===== src/rtl/read_xbar_if.sv =====
// Read crossbar bus bundle: agent request/return lanes and bank read ports.
// master = agents plus banks (the environment around the crossbar), slave = the crossbar.
interface read_xbar_if #(
  parameter int unsigned ADDR_WIDTH   = 8,
  parameter int unsigned DATA_WIDTH   = 32,
  parameter int unsigned NB_BANK      = 2,
  parameter int unsigned NB_RDAGENT   = 2,
  parameter int unsigned SELECT_WIDTH = 2
);
  logic [NB_RDAGENT-1:0]              m_rden;
  logic [NB_RDAGENT*ADDR_WIDTH-1:0]   m_rdaddr;
  logic [NB_RDAGENT*SELECT_WIDTH-1:0] bank_select;
  logic [NB_RDAGENT-1:0]              m_rdready;
  logic [NB_RDAGENT-1:0]              m_rddvalid;
  logic [NB_RDAGENT*DATA_WIDTH-1:0]   m_rddata;
  logic [NB_RDAGENT*2-1:0]            m_rdcollision;
  logic [NB_BANK-1:0]                 s_rden;
  logic [NB_BANK*ADDR_WIDTH-1:0]      s_rdaddr;
  logic [NB_BANK*DATA_WIDTH-1:0]      s_rddata;

  modport master (
    output m_rden, m_rdaddr, bank_select, s_rddata,
    input  m_rdready, m_rddvalid, m_rddata, m_rdcollision, s_rden, s_rdaddr
  );

  modport slave (
    input  m_rden, m_rdaddr, bank_select, s_rddata,
    output m_rdready, m_rddvalid, m_rddata, m_rdcollision, s_rden, s_rdaddr
  );
endinterface


===== src/rtl/read_xbar.sv =====
// Read crossbar: per-bank arbitration with ready stall, tagged return pipeline, collision flags.
// Define READ_XBAR_RR_EN for round-robin arbitration; otherwise highest-index requester wins.
module read_xbar #(
  parameter int unsigned ADDR_WIDTH      = 8,
  parameter int unsigned DATA_WIDTH      = 32,
  parameter int unsigned NB_BANK         = 2,
  parameter int unsigned NB_RDAGENT      = 2,
  parameter int unsigned RD_LATENCY      = 1,
  parameter int unsigned WRITE_COLLISION = 1,
  parameter int unsigned SELECT_WIDTH    = ((NB_BANK > 1) ? $clog2(NB_BANK) : 1) + WRITE_COLLISION
) (
  input logic        aclk,
  input logic        aresetn,
  read_xbar_if.slave bus
);
  localparam int unsigned BIDX_W = SELECT_WIDTH - WRITE_COLLISION;
  localparam int unsigned AGW    = (NB_RDAGENT > 1) ? $clog2(NB_RDAGENT) : 1;

  typedef struct packed {
    logic              vld;
    logic              oor;
    logic [BIDX_W-1:0] bidx;
    logic              wr;
    logic              rd;
  } ret_t;

  logic [NB_RDAGENT-1:0][BIDX_W-1:0] bidx;
  logic [NB_RDAGENT-1:0]             wrflag;
  logic [NB_RDAGENT-1:0]             in_range;
  logic [NB_RDAGENT-1:0]             rdcoll;
  logic [NB_RDAGENT-1:0]             grant;
  logic [NB_BANK-1:0][NB_RDAGENT-1:0] breq;
  logic [NB_BANK-1:0][AGW-1:0]       win_idx;
  logic [NB_BANK-1:0]                bact;
  logic [NB_BANK*ADDR_WIDTH-1:0]     s_addr;
  logic [NB_RDAGENT-1:0]             rvalid;
  logic [NB_RDAGENT*DATA_WIDTH-1:0]  rdata;
  logic [NB_RDAGENT*2-1:0]           rcoll;
  ret_t                              pipe_q [NB_RDAGENT][RD_LATENCY];

`ifdef READ_XBAR_RR_EN
  logic [NB_BANK-1:0][AGW-1:0] ptr_q;

  function automatic logic [AGW-1:0] pick(input logic [NB_RDAGENT-1:0] req,
                                          input logic [AGW-1:0]        ptr);
    logic [AGW-1:0] sel;
    sel = '0;
    // Scan farthest-first so the nearest requester after ptr overwrites last.
    for (int k = NB_RDAGENT; k >= 1; k--) begin
      if (req[(int'(ptr) + k) % NB_RDAGENT]) sel = AGW'((int'(ptr) + k) % NB_RDAGENT);
    end
    return sel;
  endfunction
`else
  function automatic logic [AGW-1:0] pick(input logic [NB_RDAGENT-1:0] req);
    logic [AGW-1:0] sel;
    sel = '0;
    for (int i = 0; i < NB_RDAGENT; i++) begin
      if (req[i]) sel = AGW'(i);
    end
    return sel;
  endfunction
`endif

  always_comb begin
    for (int i = 0; i < NB_RDAGENT; i++) begin
      bidx[i]     = bus.bank_select[i*SELECT_WIDTH +: BIDX_W];
      wrflag[i]   = (WRITE_COLLISION != 0) && bus.bank_select[i*SELECT_WIDTH + SELECT_WIDTH - 1];
      in_range[i] = 32'(bidx[i]) < NB_BANK;
    end
  end

  always_comb begin
    breq    = '0;
    win_idx = '0;
    bact    = '0;
    s_addr  = '0;
    for (int b = 0; b < NB_BANK; b++) begin
      for (int i = 0; i < NB_RDAGENT; i++) begin
        breq[b][i] = aresetn && bus.m_rden[i] && in_range[i] && (32'(bidx[i]) == 32'(b));
      end
      bact[b] = |breq[b];
`ifdef READ_XBAR_RR_EN
      win_idx[b] = pick(breq[b], ptr_q[b]);
`else
      win_idx[b] = pick(breq[b]);
`endif
      if (bact[b]) begin
        s_addr[b*ADDR_WIDTH +: ADDR_WIDTH] =
            bus.m_rdaddr[32'(win_idx[b])*ADDR_WIDTH +: ADDR_WIDTH];
      end
    end
  end

  // Out-of-range selects are granted at once and never touch a bank.
  always_comb begin
    for (int i = 0; i < NB_RDAGENT; i++) begin
      grant[i]  = aresetn && bus.m_rden[i] && !in_range[i];
      rdcoll[i] = 1'b0;
      for (int b = 0; b < NB_BANK; b++) begin
        if (breq[b][i]) begin
          grant[i]  = (32'(win_idx[b]) == 32'(i));
          rdcoll[i] = $countones(breq[b]) > 1;
        end
      end
    end
  end

  always_ff @(posedge aclk or negedge aresetn) begin
    if (!aresetn) begin
      for (int i = 0; i < NB_RDAGENT; i++) begin
        for (int s = 0; s < RD_LATENCY; s++) pipe_q[i][s] <= '0;
      end
    end else begin
      for (int i = 0; i < NB_RDAGENT; i++) begin
        pipe_q[i][0] <= '{vld: grant[i], oor: !in_range[i], bidx: bidx[i],
                          wr: wrflag[i], rd: rdcoll[i]};
        for (int s = 1; s < RD_LATENCY; s++) pipe_q[i][s] <= pipe_q[i][s-1];
      end
    end
  end

`ifdef READ_XBAR_RR_EN
  always_ff @(posedge aclk or negedge aresetn) begin
    if (!aresetn) begin
      for (int b = 0; b < NB_BANK; b++) ptr_q[b] <= AGW'(NB_RDAGENT - 1);
    end else begin
      for (int b = 0; b < NB_BANK; b++) begin
        if (bact[b]) ptr_q[b] <= win_idx[b];
      end
    end
  end
`endif

  always_comb begin
    rvalid = '0;
    rdata  = '0;
    rcoll  = '0;
    for (int i = 0; i < NB_RDAGENT; i++) begin
      if (pipe_q[i][RD_LATENCY-1].vld) begin
        rvalid[i]       = 1'b1;
        rcoll[2*i +: 2] = {pipe_q[i][RD_LATENCY-1].rd, pipe_q[i][RD_LATENCY-1].wr};
        if (!pipe_q[i][RD_LATENCY-1].oor) begin
          rdata[i*DATA_WIDTH +: DATA_WIDTH] =
              bus.s_rddata[32'(pipe_q[i][RD_LATENCY-1].bidx)*DATA_WIDTH +: DATA_WIDTH];
        end
      end
    end
  end

  assign bus.m_rdready     = grant;
  assign bus.s_rden        = bact;
  assign bus.s_rdaddr      = s_addr;
  assign bus.m_rddvalid    = rvalid;
  assign bus.m_rddata      = rdata;
  assign bus.m_rdcollision = rcoll;
endmodule


===== src/flat_wrapper.sv =====
// flat-port wrapper written by rule: the top's interface ports become plain ports
module read_xbar_flat 
#(
  parameter int unsigned ADDR_WIDTH      = 8,
  parameter int unsigned DATA_WIDTH      = 32,
  parameter int unsigned NB_BANK         = 2,
  parameter int unsigned NB_RDAGENT      = 2,
  parameter int unsigned RD_LATENCY      = 1,
  parameter int unsigned WRITE_COLLISION = 1,
  parameter int unsigned SELECT_WIDTH    = ((NB_BANK > 1) ? $clog2(NB_BANK) : 1) + WRITE_COLLISION
)
  (aclk, aresetn, bus_m_rden, bus_m_rdaddr, bus_bank_select, bus_s_rddata, bus_m_rdready, bus_m_rddvalid, bus_m_rddata, bus_m_rdcollision, bus_s_rden, bus_s_rdaddr);
  read_xbar_if #(.ADDR_WIDTH(ADDR_WIDTH), .DATA_WIDTH(DATA_WIDTH), .NB_BANK(NB_BANK), .NB_RDAGENT(NB_RDAGENT), .SELECT_WIDTH(SELECT_WIDTH)) bus_i ();
  input logic aclk;
  input logic aresetn;
  input wire logic [$bits(bus_i.m_rden)-1:0] bus_m_rden;
  input wire logic [$bits(bus_i.m_rdaddr)-1:0] bus_m_rdaddr;
  input wire logic [$bits(bus_i.bank_select)-1:0] bus_bank_select;
  input wire logic [$bits(bus_i.s_rddata)-1:0] bus_s_rddata;
  output wire logic [$bits(bus_i.m_rdready)-1:0] bus_m_rdready;
  output wire logic [$bits(bus_i.m_rddvalid)-1:0] bus_m_rddvalid;
  output wire logic [$bits(bus_i.m_rddata)-1:0] bus_m_rddata;
  output wire logic [$bits(bus_i.m_rdcollision)-1:0] bus_m_rdcollision;
  output wire logic [$bits(bus_i.s_rden)-1:0] bus_s_rden;
  output wire logic [$bits(bus_i.s_rdaddr)-1:0] bus_s_rdaddr;
  assign bus_i.m_rden = bus_m_rden;
  assign bus_i.m_rdaddr = bus_m_rdaddr;
  assign bus_i.bank_select = bus_bank_select;
  assign bus_i.s_rddata = bus_s_rddata;
  assign bus_m_rdready = bus_i.m_rdready;
  assign bus_m_rddvalid = bus_i.m_rddvalid;
  assign bus_m_rddata = bus_i.m_rddata;
  assign bus_m_rdcollision = bus_i.m_rdcollision;
  assign bus_s_rden = bus_i.s_rden;
  assign bus_s_rdaddr = bus_i.s_rdaddr;
  read_xbar #(.ADDR_WIDTH(ADDR_WIDTH), .DATA_WIDTH(DATA_WIDTH), .NB_BANK(NB_BANK), .NB_RDAGENT(NB_RDAGENT), .RD_LATENCY(RD_LATENCY), .WRITE_COLLISION(WRITE_COLLISION), .SELECT_WIDTH(SELECT_WIDTH)) u_core (.aclk(aclk), .aresetn(aresetn), .bus(bus_i));
endmodule

===== config.mk =====
export PLATFORM = asap7
export DESIGN_NAME = read_xbar_flat
export DESIGN_NICKNAME = d
export VERILOG_FILES = /design/src/rtl/read_xbar_if.sv /design/src/rtl/read_xbar.sv /design/src/flat_wrapper.sv
export SDC_FILE = /design/constraint.sdc
export NUM_CORES = 1
export LEC_CHECK = 0
export ABC_AREA = 0
export BUFFER_PORTS_ARGS = -buffer_cell BUFx2_ASAP7_75t_R
export CORE_MARGIN = 1
export CORE_UTILIZATION = 48
export CORNER = BC
export CTS_CLUSTER_SIZE = 10
export DETAILED_ROUTE_END_ITERATION = 16
export GPL_TIMING_DRIVEN = 0
export PLACE_DENSITY = 0.95
export REMOVE_ABC_BUFFERS = 1
export SETUP_SLACK_MARGIN = 30.0
export SYNTH_ARGS = -nofsm -noshare
export SYNTH_HDL_FRONTEND = slang
export SYNTH_SLANG_ARGS = --single-unit

===== constraint.sdc =====
# times in ps, capacitances in fF
create_clock -name aclk -period 340 [get_ports aclk]
set_clock_uncertainty 5 [all_clocks]
set_input_delay 68 -clock aclk [delete_from_list [all_inputs] [get_ports aclk]]
set_output_delay 68 -clock aclk [all_outputs]
set_load 2 [all_outputs]

==> results.json <==
{
  "status": "complete, no violations",
  "area_growth_pct": 46.3,
  "vias": 3129,
  "synth-seq-cells": 7,
  "synth_ff_type": "DFFASRHQNx1",
  "grt_max_degree": 24,
  "fmax_ghz": 3.51,
  "cts_resized": 0,
  "hold_path_startpoint": "bus_bank_select[1]",
  "die_width_um": 10.2,
  "cp.required_ps": 267,
  "htreeDepth": 1,
  "numCtsBuffers": 3,
  "syn-cell-area_sq_um": 32.1,
  "drt_first_pass_iters": 4,
  "crit_buf_inv": 3,
  "drv.max_cap_violation_count": 0,
  "num_rows": 30,
  "largest_register": "u_core.pipe_q",
  "ys_types": 18,
  "drc": 0,
  "min_period_over_period": 0.837,
  "worstPathCellList": "BUFx12f > BUFx12 > NAND2x1 > OA21x2 > NOR2x2 > BUFx2",
  "cp_data_arrival_time_ps": 212,
  "final_cells": 528,
  "ys_top_cells_by_count": "66 x NAND2x1, 64 x OA21x2, 53 x NOR2x2",
  "clkPwrFrac": 0.117,
  "finalSetupViolCount": 0,
  "crit_slowest_cell": "DFFASRHQNx1",
  "port_buffers": 177,
  "gp_congestion": 0.584,
  "ios": 178,
  "num_antenna_cells": 0,
  "coreArea_sq_um": 66.0,
  "slew_viol_final": 0,
  "slew_headroom": 0.577,
  "root_buffer": "BUFx2",
  "routedWlPerCell_um": 1.67,
  "min_period_ps": 285,
  "p_leak_nw": 29.5,
  "yosysWarnings": 1,
  "p_seq_frac": 0.127,
  "switching_share": 0.443,
  "grt_pass1_vias": 3223,
  "drt_iter0_markers": 49,
  "ir_drop_v": 0.00115,
  "rsz0062_at_grt": "false",
  "placed_cell_area_sq_um": 46.7,
  "path_max_fanout": 22,
  "final_nets": 557,
  "slowest_delay_ps": 68,
  "grt_overflow": 0,
  "start_util": 0.487,
  "top_regs": "u_core.pipe_q x7",
  "finalPower_uw": 229,
  "largest_register_ffs": 7,
  "die-area_sq_um": 104,
  "yosys-top-cells-area": "NOR2x2 24%, OA21x2 20%, NAND2x1 18%, DFFASRHQNx1 8.3%, BUFx12f 6.5%",
  "critPathTopFamily": "buffers and inverters",
  "hold_buffers": 0,
  "die_h_um": 10.2,
  "tightest_slew_ps": 135,
  "critPathKind": "flop to output pin",
  "end_kind": "output pin",
  "cts_buffer_depth": 2,
  "cts_setup_buffers": 0,
  "combPwrFrac": 0.757,
  "synth-async-reset-ratio": 1.00,
  "p_int_uw": 127,
  "hold_viol": 0,
  "vias_per_cell": 5.93,
  "p_per_area_nw_per_um2": 4860,
  "dpl.cell_count": 524,
  "finalSetupTns_ps": 0,
  "track_usage": 0.101,
  "p_sw_uw": 101,
  "synth_top_area_cell": "NOR2x2",
  "syn_avg_cell_area_sq_um": 0.110,
  "cts_tree": "built",
  "setup.worst_path.start": "u_core.pipe_q[7]$_DFF_PN0_",
  "cp-start-kind": "flop",
  "cts_sinks": 7,
  "finalWirelength_um": 880,
  "drive_gt1_frac": 0.675,
  "drtAntennaViolNets": 0,
  "fin_area_sq_um": 47.0,
  "yosys.area.top_type_share": 0.240,
  "grt_pass1_wl_mm": 1.37,
  "place_hpwl_um": 787,
  "syn_inst": 292,
  "synth.most_common_cell": "NAND2x1",
  "cts.clk_slew.worst_paths_ps": 11,
  "ys_seq_area_frac": 0.0825,
  "hp-class": "primary input to flop"
}
==> layer usage <==
layer  global-route usage  routed length (um)  vias to the layer above
M6                      0                   0                        0
M1                      -                   -                     1277
M2                  0.178                 239                     1517
M7                      0                   0                        -
M5                 0.0344                  62                        0
M3                  0.219                 421                      258
M4                 0.0605                 157                       77
==> power by group through the flow <==
stage	registers, mW	clock network [mW]	logic (mW)
6_report	0.0290	0.0267	0.173
5_1_grt	0.0292	0.0282	0.180
4_1_cts	0.0291	0.0269	0.174
3_5_place_dp	0.0295	0	0.174
3_3_place_gp	0.0498	0	0.153
2_1_floorplan	0.0473	0	0.0976
==> logic make-up after synthesis <==
| family | count (synthesis) | share of synthesized area |
|---|---|---|
| AO/OA/AOI/OAI | 81 | 0.265 |
| AND/OR/NAND/NOR | 142 | 0.486 |
| other | 1 | 0.00136 |
| XOR/XNOR | 1 | 0.00499 |
| flip-flops | 7 | 0.0825 |
| buffers and inverters | 60 | 0.160 |
==> cell usage in the layout, fill, tap and decap left out <==
master and instances:
BUFx12f 8, NOR2x2 53, DFFASRHQNx1 7, NOR2x1 15, AO22x1 1, AND3x1 4, NAND2x1 66, TIEHIx1 7
XNOR2x2 1, AO32x1 16, BUFx12 4, AND2x4 2, OA21x2 64, BUFx10 1, OR2x2 2, BUFx2 181
INVx1 36
==> worst paths after layout <==
| kind | cells past startpoint | slack (ps) | to |
|---|---|---|---|
| worst max-delay path | 6 | 55 | bus_m_rddata[13] |
| worst min-delay path | 1 | 34 | u_core.pipe_q[6]$_DFF_PN0_ |
| max in group asynchronous | 1 | 285 | u_core.pipe_q[0]$_DFF_PN0_ |
| min in group asynchronous | 1 | 35 | u_core.pipe_q[6]$_DFF_PN0_ |
==> stage by stage <==
step           setup WS [ps]  utilization  hold slack (ps)
2_1_floorplan           13.8            -             46.1
4_1_cts                 56.4        0.712             34.2
5_1_grt                 45.3        0.712             32.8
3_5_place_dp            87.2        0.708             64.2
6_report                55.4        0.712             34.5
3_3_place_gp           -26.0        0.659             64.2
==> final cells by class <==
| type | count | area (sq um) |
|---|---|---|
| Inverter | 36 | 1.57 |
| Sequential cell | 7 | 2.65 |
| Tie cell | 7 | 0.306 |
| Fill cell | 341 | 19.0 |
| Clock buffer | 4 | 0.292 |
| Timing Repair Buffer | 190 | 16.1 |
| Multi-Input combinational cell | 224 | 24.3 |
| Tap cell | 60 | 1.75 |
Note: power is estimated with default switching activity, not from simulation.
